[config.mk]
export PLATFORM = ihp-sg13g2
export DESIGN_NAME = fetch_stage
export DESIGN_NICKNAME = d
export VERILOG_FILES = /design/src/rtl/fetch_stage.sv
export SDC_FILE = /design/constraint.sdc
export NUM_CORES = 1
export LEC_CHECK = 0
export BUFFER_PORTS_ARGS = -buffer_cell sg13g2_buf_2
export CAP_MARGIN = 0
export CORE_MARGIN = 18
export CORE_UTILIZATION = 55
export DETAILED_ROUTE_END_ITERATION = 10
export PLACE_DENSITY = 0.85
export SLEW_MARGIN = 0
export SYNTH_ARGS = -nofsm -noshare
export SYNTH_HDL_FRONTEND = slang
export SYNTH_SLANG_ARGS = --single-unit
[constraint.sdc]
create_clock -name clk -period 1.8 [get_ports clk]
set_input_delay 0.18 -clock clk [delete_from_list [all_inputs] [get_ports clk]]
set_output_delay 0.18 -clock clk [all_outputs]
set_load 0.01 [all_outputs]
[src/rtl/fetch_stage.sv]
// Instruction fetch stage: drives the instruction memory request, owns the pc,
// and fills the IF/ID pipeline register. A one-entry skid buffer catches a word
// that completes while decode is stalled. Jumps and taken branches resolved in
// decode redirect the pc.
// Optional feature: define DELAY_SLOT_EN to keep and execute the instruction at
// branch/jump PC+4 (MIPS delay slot) instead of flushing it.
module fetch_stage #(
  parameter logic [31:0] RESET_PC = 32'h0000_0000
) (
  input  logic        clk,
  input  logic        reset,
  output logic [31:0] imem_addr,
  output logic        imem_req,
  input  logic [31:0] imem_data,
  input  logic        imem_ready,
  input  logic        stall,
  input  logic [1:0]  Jump,
  input  logic        Branch,
  input  logic        branch_taken,
  input  logic [31:0] branch_target,
  input  logic [31:0] jr_target,
  output logic [31:0] if_id_instr,
  output logic [31:0] if_id_pc4,
  output logic        if_id_valid,
  output logic [5:0]  opcode,
  output logic [5:0]  funct
);

  typedef enum logic [1:0] {
    FETCH      = 2'd0,
    HOLD       = 2'd1,
    REDIR_WAIT = 2'd2
  } state_t;

  state_t      state, state_n;
  logic [31:0] pc, pc_n;
  logic [31:0] instr_n, pc4_n;
  logic        valid_n;
  logic [31:0] skid_instr, skid_n;

`ifdef DELAY_SLOT_EN
  // Target held while the delay-slot instruction is still outstanding.
  logic        redir_pend, redir_pend_n;
  logic [31:0] redir_tgt, redir_tgt_n;
`endif

  logic [31:0] seq_pc;
  logic [31:0] jump_target;
  logic        redirect;
  logic [31:0] redir_target;
  logic [31:0] accept_pc;

  assign imem_addr = pc;
  assign opcode    = if_id_instr[31:26];
  assign funct     = if_id_instr[5:0];
  assign seq_pc    = pc + 32'd4;
  assign jump_target = {if_id_pc4[31:28], if_id_instr[25:0], 2'b00};

  // Redirect decision for the instruction sitting in IF/ID; Jump==3 is ignored.
  always_comb begin
    redirect     = 1'b0;
    redir_target = seq_pc;
    if (if_id_valid && !stall) begin
      if (Jump == 2'd2) begin
        redirect     = 1'b1;
        redir_target = jr_target;
      end else if (Jump == 2'd1) begin
        redirect     = 1'b1;
        redir_target = jump_target;
      end else if (Branch && branch_taken) begin
        redirect     = 1'b1;
        redir_target = branch_target;
      end
    end
  end

  // pc value to load when a word is accepted into IF/ID.
  always_comb begin
`ifdef DELAY_SLOT_EN
    if (redirect)
      accept_pc = redir_target;
    else if (redir_pend)
      accept_pc = redir_tgt;
    else
      accept_pc = seq_pc;
`else
    accept_pc = seq_pc;
`endif
  end

  // Request is withheld only while parked in HOLD or held in reset.
  always_comb begin
    imem_req = (state != HOLD) && !reset;
  end

  // Next-state and next register values for the whole stage.
  always_comb begin
    state_n = state;
    pc_n    = pc;
    instr_n = if_id_instr;
    pc4_n   = if_id_pc4;
    valid_n = if_id_valid;
    skid_n  = skid_instr;
`ifdef DELAY_SLOT_EN
    redir_pend_n = redir_pend;
    redir_tgt_n  = redir_tgt;
`endif

    case (state)
      HOLD: begin
        if (!stall) begin
          instr_n = skid_instr;
          pc4_n   = seq_pc;
          valid_n = 1'b1;
          pc_n    = accept_pc;
          state_n = FETCH;
          skid_n  = 32'd0;
`ifdef DELAY_SLOT_EN
          redir_pend_n = 1'b0;
`endif
        end
      end
      default: begin
        // FETCH, and REDIR_WAIT which is FETCH with a pending target.
        if (imem_ready) begin
          if (!stall) begin
            instr_n = imem_data;
            pc4_n   = seq_pc;
            valid_n = 1'b1;
            pc_n    = accept_pc;
            state_n = FETCH;
`ifdef DELAY_SLOT_EN
            redir_pend_n = 1'b0;
`endif
          end else begin
            skid_n  = imem_data;
            state_n = HOLD;
          end
        end else if (!stall) begin
          valid_n = 1'b0;
`ifdef DELAY_SLOT_EN
          // Delay slot not yet returned: park the target until it is.
          if (redirect) begin
            redir_pend_n = 1'b1;
            redir_tgt_n  = redir_target;
            state_n      = REDIR_WAIT;
          end
`endif
        end
      end
    endcase

`ifndef DELAY_SLOT_EN
    // Flush: the word at pc is the wrong path, drop it and refetch at target.
    if (redirect) begin
      pc_n    = redir_target;
      valid_n = 1'b0;
      skid_n  = 32'd0;
      state_n = FETCH;
    end
`endif
  end

  // State, pc, IF/ID and skid registers with synchronous reset.
  always_ff @(posedge clk) begin
    if (reset) begin
      state       <= FETCH;
      pc          <= RESET_PC;
      if_id_instr <= 32'd0;
      if_id_pc4   <= 32'd0;
      if_id_valid <= 1'b0;
      skid_instr  <= 32'd0;
`ifdef DELAY_SLOT_EN
      redir_pend  <= 1'b0;
      redir_tgt   <= 32'd0;
`endif
    end else begin
      state       <= state_n;
      pc          <= pc_n;
      if_id_instr <= instr_n;
      if_id_pc4   <= pc4_n;
      if_id_valid <= valid_n;
      skid_instr  <= skid_n;
`ifdef DELAY_SLOT_EN
      redir_pend  <= redir_pend_n;
      redir_tgt   <= redir_tgt_n;
`endif
    end
  end

endmodule

# [Word-level counts from Yosys, hierarchy flattened]
# Cells that the tools add are included.
[word_totals] ff_bits=131 latch_bits=0 mem_bits_rw=0 mem_bits_ro=0 in_bits=104 out_inout_bits=110 word_cells=57 n_memories=0
[op_classes] addsub=1 n_mul=0 n_div=0 order_cmp=0 n_eq_ne=6 n_shift=0 muxes=31 n_bitwise=1 reduce_logical=12
[op_table] cell="2-to-1 mux 32 bit" count=19
[op_table] cell="adder 32 x 3 -> 32 bit, second input constant" count=1
[op_table] cell="2-to-1 mux 1 bit" count=9
[op_table] cell="2-to-1 mux 2 bit" count=3
[op_table] cell="== test 2 x 1 -> 1 bit, second input constant" count=2
[op_table] cell="AND reduction 2 bit" count=2
[op_table] cell="nonzero test 2 bit" count=2
[op_table] cell="logical AND 1 bit" count=3
[op_table] cell="inequality test 3 x 2 -> 1 bit, second input constant" count=1
[op_table] cell="AND reduction 3 bit" count=1
[op_table] cell="nonzero test 3 bit" count=1
[op_table] cell="== test 2 bit, second input constant" count=1
[op_table] cell="zero test 1 bit" count=2
[op_table] cell="inequality test 2 x 1 -> 1 bit, second input constant" count=1
[op_table] cell="inequality test 2 bit, second input constant" count=1
[op_table] cell="OR reduction 2 bit" count=1
[op_table] cell="NOT 1 bit" count=1

# [Logic depth before layout (Yosys ltp)]
# Gate-level depths: netlist of run 1.
[depth] depth_word=6 mapped_depth=9 ltp_nobuf=5

# [Worst setup path before layout of run 1]
# OpenSTA, ideal clock, no wires.
[synth_timing] path_type="register -> register" start="register pc[3], in the netlist imem_addr[3]" end="register pc[23], in the netlist imem_addr[23]" setup_ns=0.138 arrival_time_ns=1.245 t_required_ns=1.662 setup_slack_ns=0.416 path_stages_with_launch=9 n_path_buf=3 synth_period_minus_slack_ns=1.384 cell_sequence="dfrbpq_1 buf_8 nand3_1 buf_2 or4_1 buf_2 nor3_1 mux2_1 a221oi_1"
[synth_via] elab_chain_len=6 word_cells_on_any_way=9 cone_classes="add/sub (1); mux (8)"
[synth_rtl] item="start: declaration" line="36" rtl="logic [31:0] pc, pc_n;"
[synth_rtl] item="start signal: assignment" line="179" rtl="pc <= pc_n;"
[synth_rtl] item="adder 32 x 3 -> 32 bit (*)" line="56" rtl="assign seq_pc = pc + 32'd4;"
[synth_rtl] item="2-to-1 mux 32 bit" line="70" rtl="end else if (Branch && branch_taken) begin"
[synth_rtl] item="2-to-1 mux 32 bit" line="67" rtl="end else if (Jump == 2'd1) begin"
[synth_rtl] item="2-to-1 mux 32 bit" line="64" rtl="if (Jump == 2'd2) begin"
[synth_rtl] item="2-to-1 mux 32 bit" line="63" rtl="if (if_id_valid && !stall) begin"
[synth_rtl] item="2-to-1 mux 32 bit (*)" line="155" rtl="if (redirect) begin"
# Every way passes the cells marked *; elsewhere a longest branch is shown, timed or not. The select of a mux whose other input is x is not followed.
# A chain may end at the register's enable or synchronous reset.

# [Final worst setup path of run 1]
[layout_timing] start="register pc[9], in the netlist imem_addr[9]" end="register pc[18], in the netlist imem_addr[18]"
# Same word-level chain as after synthesis.

==> summary by stage, run 1 <==
Die
The die boundary width is 197.6 um. After floorplanning, the core was sized to cover 0.02560 mm2. The die footprint is just under 0.04 mm2. The die is 197.6 um tall. The number of rows created at floorplan is 42. The initial core utilization is 56.09%. 214 I/O pins were placed. The design received a total of 0 well taps at floorplan.

Power
The internal power of the cells totals 7.057 mW. Across the VDD grid, the largest voltage drop is 0.008882 V. The switching power summed over all nets is 1.606 mW. The share of total power dissipated in sequential elements is 48.1%. The total power per unit cell area is approximately 460 mW/mm2. Summed over all cells, the static leakage comes to 544.8 nW. The part of the total power dissipated in combinational logic is 9.0%. The clock share of power is 42.9%. The switching fraction of total power is a little under a fifth. The completed layout was analyzed and its total power is 8.664 mW.

Critical path
Along the worst path, the maximum fanout reaches 8. For the worst setup path, the data arrival time is between 1500 and 2000 ps. The critical path is of the flip-flop to flip-flop type. The worst setup path is launched from a flip-flop. In this run the worst setup path begins at imem_addr[9].

The startpoint identified for the worst register-to-register timing path is imem_addr[9]. STA classifies the critical path endpoint as a flip-flop. At the worst endpoint, the required time is 2020 ps.

Outcome
The run finished, with violations left. The checks that failed: max-fanout violations.

Synth
nor2_1 is the most common cell in the netlist. After synthesis, the largest area contributor takes up 44.35% of total cell area. The commonest cells after synthesis are nor2_1, dfrbpq_1, buf_1.

dfrbpq_1 takes more of the synthesized area than any other cell. Sequential cells were found to cover 44.35% of the synthesized design area. In this run the mean area of a mapped cell was between 15 and 20 um2.

For this run, the number of Yosys warnings is 1. The post-synthesis register bit count is 130. The synthesized area is 0.01436 mm2. The number of cells produced by synthesis is 955. The most used flip-flop cell after synthesis is dfrbpq_1.

After synthesis, the cell types taking the most area are dfrbpq_1, nor2_1, mux2_1. In this run, distinct cell masters in the synthesized netlist total 32.

CTS
The clock tree from TritonCTS is done. The post-cts gate resize count is 0. The number of hold-repair buffers added at the cts stage is 13.

Counting every sink on the clock net gives 130. Post-CTS timing repair inserted 0 buffers for setup. The number of clock buffers added by TritonCTS is 49.

The number of buffers on the longest clock path is 3. CTS placed an instance of buf_8 at the clock tree root. The clock network latency to the later pin of the worst-skew pair is 370 ps. The clock-pin slew on the worst setup and hold paths is approximately 30 ps.

The total number of H-tree levels is 5.

Final layout
After the last flow step, the layout net total stands at around 1500. The share of final-layout standard cells stronger than drive strength 1 is 20.16%. The number of diodes added for antenna fixing is 0. The fraction of the core area covered by cells at the end of the flow is 73.85%. The layout-stage area growth over the synthesis result is 31.66%.

Once layout is complete, the cells apart from fillers number 1369.

Place
The detailed placer's ending HPWL is 30450 um. The congestion estimate from routability-driven global placement came to 0.5651. The cell count after placement is 1304. The number of input and output port buffers inserted is about 210.

Detailed routing
The total number of vias is 8293. In the routed design, unresolved DRC markers number 0. The first-pass iteration count of the detailed router is 5. The total Metal3 wirelength after detailed routing is 16100 um. The detailed router put a total of ~19000 um of wire on Metal2. In this run the remaining antenna-violating nets after routing total 0.

The routed wirelength normalized by instance count is 27.85 um. The final routed wirelength across all metal layers is around 38000 um. The violation count after the first detailed-routing iteration is about 670. The number of vias per cell after detailed routing is 6.058. In the detailed route, the total length drawn on Metal4 is 2694 um.

Global route
The Metal2 capacity usage during global routing is 33.02%. Global routing consumed, on the Metal4 layer, 1.012% of the routing resources. The Metal3 layer usage reported by global route is 19.09%. The number of antenna violations at the first check in global routing came to 0. The first global-routing pass estimated 57120 um of wire. After global routing, the most crowded layer is Metal2. The largest net degree at the start of global routing is 17. The via count of the first global-routing pass was 8137. The overall overflow remaining after global route is 0.

Across every metal layer, demand over resource in global routing totals about 13%.

STA
The number of max-fanout violations in the final report is 1. The transition time at the pin with the least slew margin is 403.2 ps. The largest clock skew in the final design is 6.236 ps. For the final routed database, the setup TNS stands at 0 ps. Setup repair after global routing left no endpoint under its margin. The post-layout minimum cycle time is 1633 ps.

The final critical path takes up 90.74% of the cycle. The number of hold violations in the final report is 0. On the final layout, the worst hold slack is ~17 ps.

The number of setup violations in the final report is 0. The total count of max-transition violations in the final report is 0. Static timing analysis puts the maximum clock frequency at 0.6122 GHz. The worst pin sits at a relative slew slack of 83.92%.

Worst hold path
The tightest min-delay check is of the input pin to flip-flop type. The worst hold path begins at imem_data[3].

Run
The number of maximum-capacitance constraint violations is 0.
==> layer usage <==
metal / vias to the layer above / share of wire [%]
Metal1: 4128 / -
Metal2: 3790 / 51
Metal3: 373 / 42
Metal4: 2 / 7.1
Metal5: - / 0
==> final timing paths <==
kind         slack [ps]             to  depth (start not counted)
max                 170  imem_addr[18]                          6
min                  20  skid_instr[3]                          3
max reg2reg         170  imem_addr[18]                          6
min reg2reg         300  if_id_pc4[24]                          2
==> cell type report <==
type / instances / area [um2]
clock buffers: 49 / 1504
clock inverters: 2 / 10.89
fillers: 1182 / 6695
inverters: 18 / 97.98
multi-input cells: 694 / 6929
flip-flops and latches: 130 / 6369
tie cells: 130 / 943.5
repair buffers: 346 / 3055
==> metrics by stage <==
stage	instance area [um2]	setup WS, ps
2_1_floorplan	15300	416.5
3_3_place_gp	17170	282.1
3_5_place_dp	17170	243.6
4_1_cts	18890	184.1
5_1_grt	18910	35.08
6_report	18910	166.7
==> sequential cells by signal, indices dropped and copies added, names as in the netlist <==
register,flops
skid_instr,32
if_id_instr,32
state,1
if_id_pc4,32
if_id_valid,1
imem_addr,32
==> cells in the final DEF, fill, tap and decap left out, types with 15 or more instances in the layout <==
cell,count
a21oi_1,65
inv_1,20
buf_1,108
nor3_1,68
buf_8,33
nand2_1,60
nor2_1,142
tiehi,130
o21ai_1,64
dfrbpq_1,130
xor2_1,15
a221oi_1,19
a22oi_1,41
buf_16,16
mux2_1,48
nand4_1,16
nand3_1,61
buf_2,222
xnor2_1,25
==> power groups by stage <==
stage | combinational [mW] | sequential, mW | clock (mW)
final | 0.783 | 4.17 | 3.72
after detailed placement | 0.747 | 4.19 | 0
after CTS | 0.769 | 4.16 | 3.74
after floorplan | 0.431 | 4.18 | 0
after global routing | 0.856 | 4.17 | 3.88
after global placement | 0.731 | 4.19 | 0
==> kinds of logic (layout without fill, tap and decap cells) <==
kind of cell,Yosys count,after routing,share of synthesized area [%]
AND/OR/NAND/NOR,409,409,24.26
AO/OA/AOI/OAI,197,197,13.87
XOR/XNOR,40,40,4.043
other,1,130,0.05054
flip-flops,130,130,44.35
multiplexers,48,48,6.064
buffers and inverters,130,415,7.366
==> worst max-delay path: stages, from the launching register on <==
cell	delay [ps]
dfrbpq_1	240
nand3_1	300
nor4_2	380
buf_1	190
nand2_1	110
a21o_1	130
a221oi_1	140
No activity file was read; power rests on OpenSTA's default activity.
==> run 2, diff against run 1 <==
--- a/config.mk
+++ b/config.mk
@@ -5,10 +5,12 @@
 export SDC_FILE = /design/constraint.sdc
 export NUM_CORES = 1
 export LEC_CHECK = 0
+export ABC_AREA = 1
 export BUFFER_PORTS_ARGS = -buffer_cell sg13g2_buf_2
 export CAP_MARGIN = 0
 export CORE_MARGIN = 18
-export CORE_UTILIZATION = 55
+export CORE_UTILIZATION = 53
+export CTS_CLUSTER_SIZE = 4
 export DETAILED_ROUTE_END_ITERATION = 10
 export PLACE_DENSITY = 0.85
 export SLEW_MARGIN = 0
==> summary by stage, run 2 <==
Outcome
The flow ran to the end, but the final reports show violations. The checks that failed: max-fanout violations, negative setup slack.

Detailed routing
The violation count after the first detailed-routing iteration is 682 (+2.4%). The final routed wirelength across all metal layers is 34090 um (-11%). The remaining antenna violation count came to 0 (unchanged). The total number of vias is 7500 (-9.6%). The total length of routed Metal4 wires came to 2060 um (-24%).

The final routed DRC violation total came to 0 (unchanged). The number of vias per cell after detailed routing came to 5.859 (-3.3%). The detailed-routing wirelength on Metal2 is 18200 um (-5.8%). The routed wirelength normalized by instance count was 26.64 um (-4.4%).

The total Metal3 wirelength after detailed routing came to 13780 um (-14%). The first-pass iteration count of the detailed router is 5 (unchanged).

Global route
The largest net degree at the start of global routing is 17 (unchanged). The wire length of the first global-routing pass is 50280 um (-12%). The Metal2 capacity usage during global routing is 32.94% (-0.074 points).

The global-route usage over all layers came to 12.32% (-0.53 points). The global routing usage on Metal4 was 0.5012% (-0.51 points). The Metal3 layer usage reported by global route is 17.73% (-1.4 points).

The via count of the first global-routing pass is 7240 (-11%). The overall overflow remaining after global route is 0 (unchanged). In this run the most used layer during global routing was Metal2. The number of antenna violations at the first check in global routing is 0 (unchanged).

CTS
The number of buffers created by CTS came to 49 (unchanged). The clock-pin slew on the worst setup and hold paths is 30 ps (about the same). The number of buffers on the longest clock path is 3 (unchanged). The clock network latency to the later pin of the worst-skew pair is 380 ps (about the same). The TritonCTS sink count is 130 (unchanged). The total number of H-tree levels is 5 (unchanged). The tree is rooted in a buf_8.

The clock tree from TritonCTS is done.

Critical path
The kind of end point of the critical path is a flip-flop. The worst setup path is launched from a flip-flop. The maximum fanout along the worst path is 2 (-6).

The required time of the worst setup path is 2030 ps (about the same). The startpoint of the lowest-slack register-to-register path is imem_addr[3]. The arrival time at the worst endpoint is 2190 ps (+330 ps). The timing startpoint of the critical path is imem_addr[3].

The critical path in this run is classified as flip-flop to flip-flop.

Place
The cell count after placement is 1206 (-7.5%). The weighted congestion reported at the end of routability-driven placement is 0.5709 (+1.0%). The number of input and output port buffers inserted is 213 (unchanged). The standard cell area after detailed placement is 0.01549 mm2 (-9.8%).

The detailed placer's ending HPWL came to 25830 um (-15%).

Synth
The synthesized area is 0.01230 mm2 (-14%). Sorting the synthesized cells by area gives the leading types as dfrbpq_1, a21oi_1, o21ai_1. The number of cells produced by synthesis is 830 (-13%).

The sequential fraction of the synthesis area is 51.77% (+7.4 points). The post-synthesis register bit count was 130 (unchanged). The cell type with the highest aggregate area in the netlist is dfrbpq_1.

The number of distinct standard cells referenced by the synthesized netlist came to 22 (-31%). The post-synthesis average cell area is 14.82 um2 (-1.4%). The cell with the most instances after synthesis is a21oi_1.

The portion of synthesized cell area occupied by the leading cell type is 51.77% (+7.4 points). After synthesis, the most frequently instantiated cells are a21oi_1, dfrbpq_1, o21ai_1. Among all flip-flop cells after synthesis, the most frequent one is dfrbpq_1.

The count of warnings emitted by yosys is 1 (unchanged).

STA
The final critical-path setup slack is -161.7 ps (-328.4 ps). Setup repair after global routing could not meet its margin everywhere. The largest clock skew in the final design was 12.23 ps (+5.991 ps).

The aggregate negative setup slack came to -853.4 ps (-853.4 ps). The transition time at the pin with the least slew margin was 385.4 ps (-17.81 ps). The total count of max-transition violations in the final report came to 0 (unchanged).

The number of setup violations in the final report came to 17 (+17). The final period utilization is 109.0% (+18 points). The number of max-fanout violations in the final report is 1 (unchanged). The worst max-slew margin expressed relative to the limit came to 84.63% (+0.71 points). The maximum achievable frequency is 0.5098 GHz (-17%). The post-layout minimum cycle time came to 1962 ps (+328.4 ps).

The number of hold violations in the final report is 0 (unchanged).

Worst hold path
The startpoint identified for the worst hold timing path is imem_data[27]. The tightest min-delay check is of the input pin to flip-flop type.

Final layout
Leaving out fill and tap cells, the most frequent cell in the layout is buf_2. The fraction of the core area covered by cells at the end of the flow is 75.51% (+1.7 points). The final cell area excluding filler cells came to 0.01732 mm2 (-8.4%). The number of cells in the finished layout apart from fillers is 1280 (-6.5%). The number of diodes added for antenna fixing was 0 (unchanged). From synthesis to final layout, the design area changed by 40.75%. The final net count is 1383 (-6.1%). The share of final-layout standard cells stronger than drive strength 1 is 23.13% (+3.0 points). In the layout the commonest cells are buf_2, a21oi_1, tiehi.

Die
The die boundary width is 188.4 um (-4.7%). The core outline area is 0.02293 mm2 (-10%). The number of well-tap cells placed is 0 (unchanged). The boundary pin count is 214 (unchanged). The initial core utilization is 53.65% (-2.4 points). The y dimension of the die is 188.4 um (-4.7%).

The die footprint is 0.03548 mm2 (-9.1%). The number of rows created at floorplan came to 40 (-4.8%).

Power
The leakage power figure is 475.6 nW (-13%). The maximum ir drop on the vdd rail is 0.009159 V (+3.1%). The total power per unit cell area was 490.8 mW/mm2 (+7.1%).

Run
The number of maximum-capacitance constraint violations is 0 (unchanged).
## run 2: cell types whose count changed after synthesis, moves of 44 or more
cell	delta
nand3_1	-44
nor3_1	-61
a21oi_1	+76
nor2_1	-53
o21ai_1	+63
mux2_1	-48
## run 2: stage by stage
stage	hold slack, ps	total power, mW	setup slack [ps]
after global routing	0.9722	8.727	-240.4
final	16.85	8.499	-161.7
after CTS	1.644	8.472	-38.65
after floorplan	273.8	4.457	-118.1
after detailed placement	295.0	4.754	-29.18
after global placement	290.4	4.740	-3.437
## run 2: layout make-up
type / instances / area (um2)
clock buffer: 50 / 1511
timing repair buffer: 347 / 3075
clock inverter: 2 / 10.89
multi-input combinational: 567 / 5100
inverter: 54 / 303.0
tie: 130 / 943.5
sequential: 130 / 6372
fill: 1008 / 5617
## run 2: path summary, 6_finish.rpt
kind                    endpoint  depth (start not counted)  slack [ps]
setup / recovery   imem_addr[27]                         13        -160
setup reg to reg   imem_addr[27]                         13        -160
hold reg to reg     if_id_pc4[4]                          2         300
hold / removal    skid_instr[27]                          3          20
## run 2: per-layer routing
metal / share of wire [%] / vias to the layer above
Metal4: 6.0 / 7
Metal2: 53 / 3422
Metal3: 40 / 343
Metal1: - / 3728
Metal5: 0.14 / -
## run 2: kinds of logic (layout without fill, tap and decap cells)
logic type / count (synthesis) / after routing / synth area share, %
compound gates: 321 / 321 / 24.90
buf+inv: 132 / 453 / 7.065
flops: 130 / 130 / 51.77
other cells: 1 / 130 / 0.05900
simple gates: 246 / 246 / 16.21
## run 2: report_power, final
group	switching [mW]	internal, mW
clock	1.10	2.64
sequential	0.0607	4.07
combinational	0.380	0.251
total	1.54	6.96
## run 2: repair_timing
action / 4_1_cts / 5_1_grt
pin swaps: 3 / 7
hold buffers: 0 / 6
hold endpoints to repair: 0 / 6
setup endpoints to repair: 7 / 27
setup buffers: 6 / 13
resized for setup: 4 / 17
## run 2: critical path, stage by stage, from the launching register on
cell and delay, ps:
dfrbpq_2 190, nand2_2 60, nor3_2 90, nand4_1 160, nor3_2 110, nand4_1 160
nor3_2 130, nand4_1 180, nor3_2 140, buf_1 120, inv_1 70, o21ai_1 120
nand3_1 140, o21ai_1 160
==> run 3, diff against run 2 <==
--- a/config.mk
+++ b/config.mk
@@ -9,10 +9,11 @@
 export BUFFER_PORTS_ARGS = -buffer_cell sg13g2_buf_2
 export CAP_MARGIN = 0
 export CORE_MARGIN = 18
-export CORE_UTILIZATION = 53
+export CORE_UTILIZATION = 54
+export CTS_BUF_LIST = sg13g2_buf_4
 export CTS_CLUSTER_SIZE = 4
 export DETAILED_ROUTE_END_ITERATION = 10
-export PLACE_DENSITY = 0.85
+export PLACE_DENSITY = 0.86
 export SLEW_MARGIN = 0
 export SYNTH_ARGS = -nofsm -noshare
 export SYNTH_HDL_FRONTEND = slang
==> summary by stage, run 3 (same netlist as run 2, synthesis figures left out) <==
Die
The die footprint is 0.03495 mm2 (-1.5%). The initial core utilization is 55.55% (+1.9 points). The number of rows created at floorplan is 39 (-2.5%). The y dimension of the die is 186.9 um (-0.75%).

The die boundary width came to 186.9 um (-0.75%). The number of well-tap cells placed came to 0 (unchanged). The core outline area came to 0.02215 mm2 (-3.4%).

The boundary pin count is 214 (unchanged).

Critical path
The critical path in this run is classified as flip-flop to flip-flop. The startpoint of the lowest-slack register-to-register path is imem_addr[3]. In this run the critical register-to-register path is captured at imem_addr[30]. The number of cells traversed by the worst register-to-register path is 14 (+1).

STA classifies the critical path startpoint as a flip-flop. The required time of the worst setup path is 2060 ps (+30 ps). The setup slack on the worst flop-to-flop path is -60 ps (+100 ps). The arrival time at the worst endpoint was 2120 ps (-70 ps). The maximum fanout along the worst path came to 5 (+3). The kind of end point of the critical path is a flip-flop.

STA
The number of max-fanout violations in the final report is 1 (unchanged). The hold slack is 31.45 ps (+14.60 ps). The number of hold violations in the final report is 0 (unchanged). The final critical-path setup slack is -61.90 ps (+99.84 ps). The final period utilization came to 103.4% (-5.5 points).

The post-layout minimum cycle time was 1862 ps (-99.84 ps). Setup repair after global routing could not meet its margin everywhere. The largest clock skew in the final design is 13.53 ps (+1.299 ps). The maximum achievable frequency is 0.5371 GHz (+5.4%). The total count of max-transition violations in the final report is 0 (unchanged).

The number of setup violations in the final report came to 11 (-6). The worst max-slew margin expressed relative to the limit was 87.26% (+2.6 points). The transition time at the pin with the least slew margin is 319.3 ps (-66.08 ps).

Global route
The global-route usage over all layers is 12.36% (+0.035 points). The wire length of the first global-routing pass came to 48810 um (-2.9%). The number of antenna violations at the first check in global routing is 0 (unchanged).

The overall overflow remaining after global route came to 0 (unchanged). The largest net degree at the start of global routing is 17 (unchanged). The via count of the first global-routing pass came to 7179 (-0.84%).

CTS
The number of buffers created by CTS is 49 (unchanged). The tree is rooted in a buf_4. The TritonCTS sink count was 130 (unchanged). The clock tree from TritonCTS is done. The clock network latency to the later pin of the worst-skew pair was 400 ps (+20 ps). The number of buffers on the longest clock path was 3 (unchanged). The total number of H-tree levels came to 5 (unchanged).

The clock-pin slew on the worst setup and hold paths is 40 ps (about the same).

Final layout
The final cell area excluding filler cells was 0.01694 mm2 (-2.2%). From synthesis to final layout, the design area changed by 37.65%. The final net count came to 1408 (+1.8%). The number of diodes added for antenna fixing is 0 (unchanged).

The share of final-layout standard cells stronger than drive strength 1 was 22.89% (-0.23 points). In the layout the commonest cells are buf_2, a21oi_1, tiehi. Leaving out fill and tap cells, the most frequent cell in the layout is buf_2.

Run
The number of maximum-capacitance constraint violations is 0 (unchanged).

Place
The weighted congestion reported at the end of routability-driven placement came to 0.5190 (-9.1%). The standard cell area after detailed placement is 0.01548 mm2 (-0.11%). The number of input and output port buffers inserted is 213 (unchanged). The detailed placer's ending HPWL is 26000 um (+0.66%).

Detailed routing
The total number of vias is 7545 (+0.60%). The number of vias per cell after detailed routing is 5.777 (-1.4%). The first-pass iteration count of the detailed router is 5 (unchanged).

The remaining antenna violation count came to 0 (unchanged). The final routed wirelength across all metal layers is 33710 um (-1.1%). The routed wirelength normalized by instance count is 25.81 um (-3.1%). The final routed DRC violation total came to 0 (unchanged). The violation count after the first detailed-routing iteration is 529 (-22%).

Power
The total power per unit cell area is 387.4 mW/mm2 (-21%). The total power consumption of the routed design is 6.561 mW (-23%). The maximum ir drop on the vdd rail is 0.01026 V (+12%). The leakage power figure was 434.1 nW (-8.7%).

Worst hold path
The classification of the worst-slack hold path is input pin to flip-flop. For hold timing, the worst endpoint is skid_instr[22]. The startpoint identified for the worst hold timing path is imem_data[22]. The hold path depth came to 3 (unchanged).

Outcome
The final reports fail on max-fanout violations, negative setup slack. The run finished, with violations left.
run 3: cell count changes in the layout (fill, tap and decap cells not counted), sizes merged:
cell         change
buf              -3
inv              +2
dlygate4sd3     +27
run 3: how the worst max path moves through the flow:
stage                 start             to  slack, ps
6_report       imem_addr[3]  imem_addr[30]        -60
5_1_grt        imem_addr[3]  if_id_pc4[29]       -230
4_1_cts        imem_addr[3]  if_id_pc4[29]         -8
3_5_place_dp   imem_addr[3]  if_id_pc4[29]        -20
3_3_place_gp   imem_addr[4]  imem_addr[29]         30
2_1_floorplan  imem_addr[3]  imem_addr[29]       -120
run 3: cell type report:
| type | instances | area (um2) |
|---|---|---|
| clock buffer | 49 | 711.2 |
| clock inverter | 4 | 21.77 |
| fill | 975 | 5213 |
| inverter | 54 | 303.0 |
| multi-input combinational | 567 | 5093 |
| sequential | 130 | 6374 |
| tie | 130 | 943.5 |
| timing repair buffer | 372 | 3489 |
run 3: stage by stage:
stage / std cells / setup slack [ps] / util (%) / setup TNS [ps]
global route: 1306 / -233.5 / 76.46 / -3431
detailed placement: 1205 / -21.39 / 69.87 / -43.08
finish: 1306 / -61.90 / 76.46 / -345.2
global placement: 1205 / 34.05 / 69.87 / 0
CTS: 1288 / -8.067 / 75.27 / -13.68
floorplan: 959 / -118.1 / - / -694.0
run 3: repair_timing:
item / in CTS / in global routing
gates resized for setup: 0 / 18
hold endpoints to repair: 28 / 6
pin swaps: 0 / 5
setup buffers: 3 / 12
hold buffers: 27 / 6
setup endpoints to repair: 3 / 23
gates cloned: 0 / 0
run 3: worst max-delay path, cell delays in order (launching register included):
cell and delay, ps:
dfrbpq_2 190, nand2_2 60, nor3_2 100, nand4_1 150, nor3_2 120, nand4_1 160, nor3_2 130, nand4_1 170
nor3_2 190, nand2_2 120, buf_1 100, nor3_2 70, nor2_1 60, nand2_2 40, o21ai_1 60
run 3: power breakdown:
part / internal [mW] / switching, mW / total [mW]
registers: 4.05 / 0.0614 / 4.12
logic: 0.279 / 0.386 / 0.666
clock network: 0.997 / 0.782 / 1.78
total: 5.33 / 1.23 / 6.56
run 3: metal layers:
layer,track usage [%],vias up,wire length [um]
Metal5,0,-,36
Metal4,0.5005,18,1953
Metal3,18.09,306,13790
Metal2,32.44,3446,17930
Metal1,-,3775,-
